`src/rtl/issue_int.sv`:
```
// Integer issue/execute stage: takes the ready head of the integer issue queue,
// evaluates a single-cycle ALU op, parks the result in a small FIFO and
// broadcasts it on the CDB whenever the arbiter grants the request.
module issue_int #(
    parameter int DEPTH  = 2,
    parameter int DATA_W = 32,
    parameter int TAG_W  = 6
) (
    input  logic              clk,
    input  logic              reset,
    input  logic [3:0]        equeueint_opcode,
    input  logic [TAG_W-1:0]  equeueint_rdtag,
    input  logic [DATA_W-1:0] equeueint_rsdata,
    input  logic [DATA_W-1:0] equeueint_rtdata,
    input  logic              equeueint_ready,
    output logic              issueint_done,
    output logic              cdb_req,
    input  logic              cdb_grant,
    output logic              cdb_valid,
    output logic [TAG_W-1:0]  cdb_tag,
    output logic [DATA_W-1:0] cdb_data
);

    localparam int PTR_W = (DEPTH > 1) ? $clog2(DEPTH) : 1;
    localparam int CNT_W = $clog2(DEPTH + 1);
    localparam logic [CNT_W-1:0] FULL_CNT = CNT_W'(DEPTH);

    typedef enum logic [3:0] {
        OP_ADD  = 4'd0,
        OP_SUB  = 4'd1,
        OP_AND  = 4'd2,
        OP_OR   = 4'd3,
        OP_XOR  = 4'd4,
        OP_NOR  = 4'd5,
        OP_SLT  = 4'd6,
        OP_SLTU = 4'd7,
        OP_SLL  = 4'd8,
        OP_SRL  = 4'd9,
        OP_SRA  = 4'd10,
        OP_LUI  = 4'd11
    } alu_op_e;

    logic [TAG_W-1:0]  tag_mem  [DEPTH];
    logic [DATA_W-1:0] data_mem [DEPTH];
    logic [PTR_W-1:0]  wr_ptr;
    logic [PTR_W-1:0]  rd_ptr;
    logic [CNT_W-1:0]  count;
    logic              full;
    logic              push;
    logic              pop;
    logic [4:0]        shamt;
    logic [DATA_W-1:0] alu_result;

    // Handshake: a full FIFO still accepts the head when a slot frees on the
    // same edge; reset masks everything so a stale entry never leaves the stage.
    assign full          = (count == FULL_CNT);
    assign cdb_req       = (count != '0) & ~reset;
    assign pop           = cdb_req & cdb_grant;
    assign push          = equeueint_ready & (~full | pop) & ~reset;
    assign issueint_done = push;
    assign cdb_valid     = pop;
    assign cdb_tag       = pop ? tag_mem[rd_ptr]  : '0;
    assign cdb_data      = pop ? data_mem[rd_ptr] : '0;
    assign shamt         = equeueint_rsdata[4:0];

    // Single-cycle ALU on the queue head; reserved opcodes yield zero.
    always_comb begin
        alu_result = '0;
        case (equeueint_opcode)
            OP_ADD:  alu_result = equeueint_rsdata + equeueint_rtdata;
            OP_SUB:  alu_result = equeueint_rsdata - equeueint_rtdata;
            OP_AND:  alu_result = equeueint_rsdata & equeueint_rtdata;
            OP_OR:   alu_result = equeueint_rsdata | equeueint_rtdata;
            OP_XOR:  alu_result = equeueint_rsdata ^ equeueint_rtdata;
            OP_NOR:  alu_result = ~(equeueint_rsdata | equeueint_rtdata);
            OP_SLT:  alu_result = {{(DATA_W-1){1'b0}},
                                   ($signed(equeueint_rsdata) < $signed(equeueint_rtdata))};
            OP_SLTU: alu_result = {{(DATA_W-1){1'b0}},
                                   (equeueint_rsdata < equeueint_rtdata)};
            OP_SLL:  alu_result = equeueint_rtdata << shamt;
            OP_SRL:  alu_result = equeueint_rtdata >> shamt;
            OP_SRA:  alu_result = $signed(equeueint_rtdata) >>> shamt;
            OP_LUI:  alu_result = equeueint_rtdata << 16;
            default: alu_result = '0;
        endcase
    end

    // Result storage: written at the tail on every accepted head.
    always_ff @(posedge clk) begin
        if (push) begin
            tag_mem[wr_ptr]  <= equeueint_rdtag;
            data_mem[wr_ptr] <= alu_result;
        end
    end

    // Pointer/occupancy bookkeeping; reset drops all buffered results.
    always_ff @(posedge clk) begin
        if (reset) begin
            wr_ptr <= '0;
            rd_ptr <= '0;
            count  <= '0;
        end else begin
            if (push) begin
                wr_ptr <= wr_ptr + PTR_W'(1);
            end
            if (pop) begin
                rd_ptr <= rd_ptr + PTR_W'(1);
            end
            case ({push, pop})
                2'b10:   count <= count + CNT_W'(1);
                2'b01:   count <= count - CNT_W'(1);
                default: count <= count;
            endcase
        end
    end

endmodule

```
`config.mk`:
```
export PLATFORM = ihp-sg13g2
export DESIGN_NAME = issue_int
export DESIGN_NICKNAME = d
export VERILOG_FILES = /design/src/rtl/issue_int.sv
export SDC_FILE = /design/constraint.sdc
export NUM_CORES = 1
export LEC_CHECK = 0
export BUFFER_PORTS_ARGS = -buffer_cell sg13g2_buf_2
export CAP_MARGIN = 20
export CORE_ASPECT_RATIO = 0.8
export CORE_MARGIN = 35
export CORE_UTILIZATION = 55
export CTS_CLUSTER_SIZE = 4
export DETAILED_ROUTE_END_ITERATION = 12
export PLACE_DENSITY_LB_ADDON = 0.12
export SETUP_SLACK_MARGIN = 0.1
export SLEW_MARGIN = 0
export SYNTH_ARGS = -nofsm -noshare
export SYNTH_HDL_FRONTEND = slang
export SYNTH_SLANG_ARGS = --single-unit
export TNS_END_PERCENT = 20
```
`constraint.sdc`:
```
create_clock -name clk -period 2.03 [get_ports clk]
set_input_delay 0.203 -clock clk [delete_from_list [all_inputs] [get_ports clk]]
set_output_delay 0.203 -clock clk [all_outputs]
set_load 0.005 [all_outputs]
```
Word level (Yosys, flattened, before mapping)
Memory sizes are Yosys's and may differ from the RTL's. A register that Yosys moved wholly into a read port is not among the register bits.
Cells that the tools add are included.

word-level totals
  register bits = 4
  memory bits (writable) = 76
  input bits = 78
  logic and storage cells = 54
  memories = 2

memories
  memory    words  bits a word  rd ports  clocked after memory_dff  wr ports  line  source
  data_mem  2      32           1         1                         1         44    logic [DATA_W-1:0] data_mem [DEPTH];
  tag_mem   2      6            1         1                         1         43    logic [TAG_W-1:0] tag_mem [DEPTH];

cells by class
  $add $sub $neg = 6
  order comparisons = 2
  equal/unequal tests = 14
  shift-type cells = 3
  muxes and demuxes = 10
  bitwise gates (word level) = 11
  reductions and logical operators = 3

operators by type and width
  kind                                                             count
  32-bit case mux with 12 select lines                             1
  32-bit less-than comparator                                      2
  32-bit adder                                                     1
  32-bit bitwise AND                                               1
  32-bit 2-to-1 mux                                                1
  32-bit inverter                                                  1
  32-bit OR                                                        1
  32-bit by 5-bit << shifter with 32-bit output                    1
  32-bit by 5-bit right shift with 32-bit output                   1
  32-bit by 5-bit >>> shifter with 32-bit output                   1
  32-bit subtractor                                                1
  32-bit XOR                                                       1
  4-bit by 3-bit == test with 1-bit output, second input constant  4
  4-bit == test, second input constant                             4
  4-bit by 2-bit == test with 1-bit output, second input constant  2
  1-bit 2-to-1 mux                                                 6
  6-bit 2-to-1 mux                                                 1
  1-bit bitwise AND                                                4
  2-bit == test, second input constant                             2
  4-bit by 1-bit == test with 1-bit output, second input constant  1
  4-bit logical NOT                                                1
  2-bit case mux with 2 select lines                               1
  2-bit nonzero test                                               2
  1-bit adder, second input constant                               2
  other kinds (5)                                                  6

Longest topological paths before layout
Gate-level depths: netlist of the first run.

  depth after elaboration = 8
  gate-level depth with buffers = 18
  mapped depth without buffers = 11

Worst setup path after synthesis of the first run
OpenSTA, ideal clock, no wires.

  path type = input -> register
  start point = input port equeueint_rsdata[18]
  end point = memory data_mem[1][29]
  data arrival time = 1969 ps
  data required time = 1908 ps
  path slack = -61 ps
  stages = 16
  path buffers = 5
  cell sequence = buf_2 -> xor2_1 -> and3_1 -> buf_4 -> and2_1 -> and4_1 -> buf_2 -> a221oi_1 -> or4_1 -> buf_4 -> nand4_1 -> buf_4 -> a21oi_2 -> a21o_1 -> or4_1 -> mux2_1

on the way
  longest elaborated chain between the ends = 2

RTL lines
  element                                                   line    source
  from (decl)                                               13      input logic [DATA_W-1:0] equeueint_rsdata,
  32-bit subtractor / 32-bit adder (equally long branches)  71, 70
  32-bit case mux with 12 select lines *                    69      case (equeueint_opcode)
  to (decl)                                                 44

Every way passes the cells marked *; elsewhere a longest branch is shown, timed or not.

Worst setup path in the final report of the first run
  start point = input port equeueint_rsdata[0]
  end point = memory data_mem[1][13]

on the way
  longest elaborated chain between the ends = 2

RTL lines
  element                                    line  source
  32-bit subtractor (tied with other cells)  71    OP_SUB: alu_result = equeueint_rsdata - equeueint_rtdata;
  32-bit case mux with 12 select lines *     69

Marked as above.

==> impl_metrics.toml, run 1 <==
[global_route]
antenna_found_initial = 0
grt_util_all_layers_pct = 12.19
grt_overflow_total = 0
grt_max_degree = 9
grt_pass1_wl_um = 110400
grt_pass1_vias = 15896

[sta]
hold_viol_final = 0
fin_crit_ns = 2.121
skew_ns = 0.004130
maxSlewViolCount = 0
final.setup.tns_ns = -0.6089
rsz0062_at_grt = "true"
fin_ws_ns = -0.09086
drv_fanout = 0
slew_headroom_pct = 82.65
finalCritPeriodShare_pct = 104.5
finalSetupViolCount = 16
max_freq_mhz = 471.5
worst_pin_slew_ns = 0.4350

[drt]
vias = 16303
drc = 0
drt_first_pass_iters = 5
wl_um = 73970
drt-metal2-wl_um = 32320
drt_iter0_drc = 1446
wl_metal4_um = 5258
vias_per_cell = 6.469
ant_nets = 0
wl_per_cell_um = 29.35
wl_metal3_um = 35830

[setup_path]
reg2reg_to = "data_mem[0][15]"
r2r-start = "count[0]"
reg2reg_depth = 5
crit_path_max_fanout = 8
critPathRequiredTime_ns = 2.20
end_kind = "flop"
cp-start-kind = "input pin"
arrival_ns = 2.29
critical_path_class = "in -> reg"
r2r_slack_ns = 0.54

[die]
start_util_pct = 56.25
core_um2 = 42070
io_pins = 119
die_h_um = 255.5
die_area_um2 = 77140
row_count = 48
nWellTaps = 0
die_w_um = 301.9

[worst_hold_path]
worstHoldStart = "reset"
min_path_cells = 2
hold_class = "in -> reg"
hold_end = "wr_ptr"

[status]
status = "finished with violations"
violations = "negative setup slack"

[pwr]
p_leak_nw = 977.2
ir_drop_mv = 4.989
totalPowerFinal_mw = 6.976
p_per_area_nw_per_um2 = 241.0

[synthesis]
synth.distinct_cells = 38
synth_flop_cell = "dfrbpq_1"
yosys_warnings = 1
avgSynthCellArea_um2 = 12.22
ys_seq_area_share_pct = 16.77
synth_top_area_share_pct = 16.77
ys_seq_elements = 81
netlist_instances = 1937
synthTopCellsByArea = "dfrbpq_1 (17%), mux2_1 (12%), o21ai_1 (9.7%)"
synth_top_area_cell = "dfrbpq_1"
netlist_area_um2 = 23660

[cts]
holdBufCountCts = 0
cts.sinks = 81
cts_tree = "done"
cts_root_buf = "buf_8"
cts_made_buffers = 25
clock_path_buffers = 3
insertion_delay_ns = 0.28
cts_max_level = 4
clk_pin_slew_ns = 0.03

[placement]
dpl.cell_count = 2467
gp_congestion = 0.6705
io_buffers = 118
dpl.hpwl_um = 62740

[cells_and_area]
multi_input_area_um2 = 17060
layout_common_cells = "buf_1 (499), o21ai_1 (254), buf_2 (203)"
nNetsFinal = 2599
ff_latch_area_um2 = 3968
final_util_pct = 68.80
fin_cells = 2520
fill_cells = 2255
drive_gt1_share_pct = 12.02
area_growth_pct = 22.31
n_antenna_cell = 0
final_common_cell = "buf_1"

[flow_run]
max_cap_violations = 0
-- cell type report --
type | count | area share (%)
tie | 81 | 2.031
multi-input combinational | 1530 | 58.94
clock inverter | 1 | 0.01881
sequential | 81 | 13.71
inverter | 58 | 1.097
timing repair buffer | 744 | 21.56
clock buffer | 25 | 2.639
-- state kept, by name, summed over array words and instances, names as in the netlist, named ones only --
register	count
wr_ptr	1
data_mem	64
count	2
tag_mem	12
rd_ptr	1
-- how the worst max path moves through the flow --
stage,from,to,cells past startpoint
4_1_cts,equeueint_rsdata[0],data_mem[0][30],14
5_1_grt,equeueint_rsdata[0],data_mem[0][2],25
3_3_place_gp,equeueint_rsdata[0],data_mem[0][13],16
2_1_floorplan,equeueint_rtdata[18],data_mem[1][29],16
6_report,equeueint_rsdata[0],data_mem[1][13],18
3_5_place_dp,equeueint_rtdata[0],data_mem[1][29],16
-- synth_stat cells (28+ instances only) --
cell type and instances:
buf_1 184, o21ai_1 254, nor2_1 198, inv_1 57, xnor2_1 40, a22oi_1 47
nand2b_1 54, nor2b_1 69, mux2_1 161, and2_1 37, a221oi_1 64, nor3_1 28
nand2_1 156, a21oi_1 168, buf_2 46, dfrbpq_1 81, mux4_1 34, xor2_1 43
nand3_1 52
-- per-stage QoR --
stage	cell area [um2]	setup slack, ns	hold slack [ns]
global placement	27700	-0.2843	0.2697
detailed placement	27700	-0.3405	0.2763
CTS	28760	0.07265	0.07049
finish	28940	-0.09086	0.08718
global route	28940	-0.1757	0.06848
floorplan	24380	-0.0004408	0.2605
-- per-layer routing --
layer | vias up | share of wire, % | global-route usage [%]
Metal1 | 7926 | - | -
Metal2 | 7484 | 44 | 26.70
Metal3 | 850 | 48 | 21.73
Metal4 | 43 | 7.1 | 0.5368
Metal5 | - | 0.76 | 0.2055
-- what timing repair did --
| action | 4_1_cts | 5_1_grt |
|---|---|---|
| setup buffers | 22 | 5 |
| endpoints found under the setup margin | 23 | 52 |
| pin swaps | 23 | 35 |
| gates resized for setup | 15 | 31 |
-- cells by family after synthesis --
| logic type | share of synthesized area [%] |
|---|---|
| XOR/XNOR | 5.092 |
| multiplexers | 17.82 |
| AO/OA/AOI/OAI | 23.78 |
| AND/OR/NAND/NOR | 24.91 |
| flip-flops | 16.77 |
| other | 0.03067 |
| buffers and inverters | 11.60 |
-- power by group --
group	total, mW	switching, mW	internal, mW
Sequential	2.77	0.121	2.65
Clock	1.72	0.536	1.18
Combinational	2.48	1.34	1.15
-- critical path, stage by stage --
cell	delay, ns
buf_16	0.05
buf_1	0.08
buf_8	0.08
buf_2	0.12
buf_4	0.15
mux2_1	0.20
buf_1	0.08
nand2_1	0.04
o21ai_1	0.09
mux2_1	0.16
buf_1	0.07
mux2_1	0.11
o21ai_1	0.14
a22oi_1	0.24
a221oi_1	0.15
o21ai_1	0.09
buf_4	0.10
mux2_1	0.11
Power figures use the tool's default switching activity.
==> inputs of run 2 (changes only) <==
- PLACE_DENSITY: not set -> 0.82
- PLACE_DENSITY_LB_ADDON: 0.12 -> not set
==> impl_metrics.toml, run 2 (synthesis gave the netlist of run 1 again) <==
[cts]
clk_pin_slew_ns = 0.03
cts_tree = "done"
cts_made_buffers = 17
holdBufCountCts = 0
insertion_delay_ns = 0.30
cts_max_level = 4
clock_path_buffers = 2
cts_root_buf = "buf_8"
cts.sinks = 81

[cells_and_area]
area_growth_pct = 21.88
final_common_cell = "buf_1"
n_antenna_cell = 0
largest_register_ffs = 64
multi_input_area_um2 = 17040
ff_latch_area_um2 = 3968
reg.largest.list = "data_mem (64), tag_mem (12), count (2)"
top_register = "data_mem"
drive_gt1_share_pct = 12.07
fin_cells = 2502
layout_common_cells = "buf_1 (466), o21ai_1 (254), buf_2 (218)"
final_util_pct = 68.56
fill_cells = 2155
nNetsFinal = 2567

[die]
core_um2 = 42070
row_count = 48
die_h_um = 255.5
die_w_um = 301.9
nWellTaps = 0
die_area_um2 = 77140
io_pins = 119
start_util_pct = 56.25

[sta]
maxSlewViolCount = 0
worst_pin_slew_ns = 0.4899
final.setup.tns_ns = -0.1224
fin_crit_ns = 2.058
finalSetupViolCount = 7
fin_ws_ns = -0.02785
hold_viol_final = 0
max_freq_mhz = 485.9
slew_headroom_pct = 80.46
drv_fanout = 1
finalCritPeriodShare_pct = 101.4
rsz0062_at_grt = "true"
fin_hold_ws_ns = 0.07553
skew_ns = 0.008579

[setup_path]
cp-start-kind = "input pin"
cp_top_family = "simple AND/OR/NAND/NOR gates"
crit_path_max_fanout = 5
critPathRequiredTime_ns = 2.20
crit_chain = "buf_16 > buf_16 > xnor2_1 > buf_1 > nor3_2 > and2_2 > and4_2 > a221oi_1 > or4_1 > nand4_1 > buf_8 > buf_8 > a21oi_2 > o21ai_1 > nand4_1 > buf_2 > mux2_1"
arrival_ns = 2.23
cp_slowest_stage_delay_ns = 0.26
end_kind = "flop"
critical_path_class = "in -> reg"
critPathSlowestCell = "or4_1"
crit_buf_inv = 6

[pwr]
ir_drop_mv = 8.425
totalPowerFinal_mw = 7.074
p_per_area_nw_per_um2 = 245.3
p_leak_nw = 1009

[drt]
wl_per_cell_um = 30.63
ant_nets = 0
drc = 0
drt_iter0_drc = 1784
vias = 17140
wl_um = 76640
vias_per_cell = 6.851
drt_first_pass_iters = 5

[global_route]
grt_max_degree = 17
grt_pass1_wl_um = 112900
grt_overflow_total = 0
grt_util_all_layers_pct = 12.51
grt_pass1_vias = 15722
antenna_found_initial = 0

[placement]
gp_congestion = 0.7317
dpl.hpwl_um = 62850
io_buffers = 118
dpl.cell_count = 2434

[status]
status = "finished with violations"
violations = "max-fanout violations, negative setup slack"

[flow_run]
max_cap_violations = 0

[worst_hold_path]
hold_class = "in -> reg"
-- run 2: changes by cell type in the layout (fill, tap and decap cells not counted), sizes merged --
cell | previous run | this run
buf | 769 | 737
inv | 59 | 73
-- run 2: per-layer routing --
metal / vias to the layer above / GRT usage, % / wire (um)
Metal5: - / 0.6522 / 1999
Metal4: 153 / 1.243 / 8807
Metal3: 1469 / 19.94 / 32920
Metal2: 7641 / 29.12 / 32920
Metal1: 7877 / - / -
-- run 2: repair_timing --
action | 4_1_cts | 5_1_grt
setup buffers | 30 | 6
resized for setup | 16 | 47
endpoints found under the hold margin | 0 | 0
gates cloned | 0 | 0
pin swaps | 27 | 43
endpoints found under the setup margin | 26 | 54
-- run 2: final timing paths --
check,start,to,slack [ns],depth (start not counted)
setup / recovery,equeueint_rtdata[12],data_mem[0][31],-0.03,17
hold / removal,reset,wr_ptr,0.08,2
setup reg to reg,count[0],data_mem[1][11],0.60,7
hold reg to reg,data_mem[1][8],data_mem[1][8],0.29,2
-- run 2: power breakdown --
group / total, mW / internal (mW) / switching (mW)
clock: 1.78 / 1.20 / 0.574
sequential: 2.79 / 2.65 / 0.135
combinational: 2.51 / 1.14 / 1.37
total: 7.07 / 4.99 / 2.08
-- run 2: layout make-up --
cell class	count	area share (%)
Timing Repair Buffer	720	21.13
Inverter	58	1.107
Tie cell	81	2.039
Clock buffer	17	2.598
Sequential cell	81	13.76
Multi-Input combinational cell	1530	59.09
Clock inverter	15	0.2831
-- run 2: metrics by stage --
step,setup WS [ns],instance area (um2)
6_report,-0.02785,28840
5_1_grt,-0.1074,28840
4_1_cts,0.08821,28580
3_5_place_dp,-0.3202,27410
3_3_place_gp,-0.2461,27410
2_1_floorplan,-0.0004408,24380
==> inputs of run 3 (changes only) <==
- HOLD_SLACK_MARGIN: not set -> 0.1
==> impl_metrics.toml, run 3 (synthesis gave the netlist of run 1 again) <==
[setup_path]
cp-start-kind = "input pin"
cp_top_family = "compound AO/OA/AOI/OAI gates"
reg2reg_to = "data_mem[1][11]"
r2r-start = "count[0]"
critPathSlowestCell = "nand4_1"
cp_slowest_stage_delay_ns = 0.28
crit_path_max_fanout = 5
path_depth = 15
critPathCapture = "data_mem[0][28]"
crit_buf_inv = 4
startpoint = "equeueint_rsdata[0]"
crit_chain = "buf_16 > a21o_1 > a221oi_1 > buf_2 > o21ai_1 > and2_2 > a21o_1 > o21ai_1 > buf_1 > nand4_1 > nand2_1 > mux2_1 > a221oi_1 > buf_2 > o21ai_1"
end_kind = "flop"
critPathRequiredTime_ns = 2.19
arrival_ns = 2.25
cp_common_cell = "o21ai_1"
r2r_slack_ns = 0.60
critical_path_class = "in -> reg"
reg2reg_depth = 7

[drt]
drt_first_pass_iters = 5
ant_nets = 0
vias_per_cell = 6.880
wl_um = 76770
drc = 0
drt_iter0_drc = 1867
vias = 17263
wl_per_cell_um = 30.60

[die]
die_h_um = 255.5
nWellTaps = 0
io_pins = 119
die_w_um = 301.9
core_um2 = 42070
start_util_pct = 56.25
die_area_um2 = 77140
row_count = 48

[cts]
cts_root_buf = "buf_8"
clock_path_buffers = 2
cts_tree = "done"
insertion_delay_ns = 0.30
cts_made_buffers = 17
cts.sinks = 81
cts_max_level = 4
clk_pin_slew_ns = 0.03

[cells_and_area]
multi_input_area_um2 = 17040
layout_common_cells = "buf_1 (466), o21ai_1 (254), buf_2 (218)"
fill_cells = 2142
n_antenna_cell = 0
largest_register_ffs = 64
top_register = "data_mem"
area_growth_pct = 22.36
reg.largest.list = "data_mem (64), tag_mem (12), count (2)"
drive_gt1_share_pct = 12.04
design_area_um2 = 28950
final_common_cell = "buf_1"
ff_latch_area_um2 = 3968
nNetsFinal = 2574

[sta]
hold_viol_final = 0
skew_ns = 0.008579
drv_fanout = 1
max_freq_mhz = 478.5
slew_headroom_pct = 80.93
final.setup.tns_ns = -0.2298
fin_crit_ns = 2.090
finalCritPeriodShare_pct = 102.9
fin_ws_ns = -0.05977
fin_hold_ws_ns = 0.1999
worst_pin_slew_ns = 0.4783
rsz0062_at_grt = "true"
finalSetupViolCount = 9
maxSlewViolCount = 0

[flow_run]
max_cap_violations = 0

[placement]
place_ws_ns = -0.3202
io_buffers = 118
dpl.hpwl_um = 62850
postPlaceCellArea_um2 = 27410
gp_congestion = 0.7317

[pwr]
seq_power_share_pct = 39.3
intPower_mw = 4.999
totalPowerFinal_mw = 7.083
clkPwrFrac_pct = 25.1
p_leak_nw = 1006
netSwitchingFraction_pct = 29.40
p_sw_mw = 2.083
ir_drop_mv = 8.454
combPwrFrac_pct = 35.6
p_per_area_nw_per_um2 = 244.6

[global_route]
grt_util_all_layers_pct = 12.57
grt_pass1_vias = 15798
grt_pass1_wl_um = 113400
grt_overflow_total = 0
antenna_found_initial = 0
grt_max_degree = 17

[worst_hold_path]
worstHoldStart = "cdb_grant"
hold_class = "in -> reg"

[status]
status = "finished with violations"
violations = "max-fanout violations, negative setup slack"
==> run 3: cell count changes in the layout (fill, tap and decap cells not counted) <==
cell and delta:
dlygate4sd3_1 +7
==> run 3: layer usage <==
metal / vias to the layer above / routed length, um / part of all wire, % / GRT usage, %
Metal5: - / 1992 / 2.6 / 0.6522
Metal4: 156 / 9138 / 12 / 1.249
Metal3: 1470 / 32910 / 43 / 20.00
Metal2: 7754 / 32730 / 43 / 29.29
Metal1: 7883 / - / - / -
==> run 3: worst register-to-register path: stages, from the launching register on <==
cell and delay (ns):
dfrbpq_1 0.23, nor2_1 0.06, a21oi_1 0.10, buf_1 0.14, nand2_1 0.24, buf_2 0.20
buf_1 0.16, o21ai_1 0.16
==> run 3: worst min-delay path by stage <==
stage                           end  slack, ns  cells after the start
floorplan           data_mem[0][11]       0.26                      2
global placement    data_mem[0][16]       0.27                      2
detailed placement   data_mem[0][6]       0.28                      2
CTS                        count[0]       0.18                      4
global route               count[0]       0.21                      4
finish                     count[0]       0.20                      4
==> run 3: final cells by class <==
type                    count  area share (%)
multi-input cells        1530           58.85
repair buffers            727           21.44
flip-flops and latches     81           13.71
clock buffers              17           2.588
tie cells                  81           2.030
inverters                  58           1.103
clock inverters            15          0.2820
==> run 3: what timing repair did <==
action / in CTS / in global routing
endpoints found under the hold margin: 14 / 0
gates resized for setup: 16 / 47
cloned: 0 / 0
setup buffers: 30 / 6
hold buffers: 7 / 0
setup endpoints to repair: 26 / 54
pin swaps: 27 / 43
==> run 3: through the flow <==
stage,utilization [%],instances
detailed placement,65.15,2434
global route,68.83,2509
floorplan,-,2017
finish,68.83,2509
global placement,65.15,2434
CTS,68.22,2503
==> run 3: power groups by stage <==
stage | combinational, mW | clock (mW) | sequential [mW]
2_1_floorplan | 1.64 | 0 | 2.74
3_3_place_gp | 2.24 | 0 | 2.78
3_5_place_dp | 2.32 | 0 | 2.80
4_1_cts | 2.40 | 1.78 | 2.78
5_1_grt | 2.69 | 1.86 | 2.81
6_report | 2.52 | 1.78 | 2.79
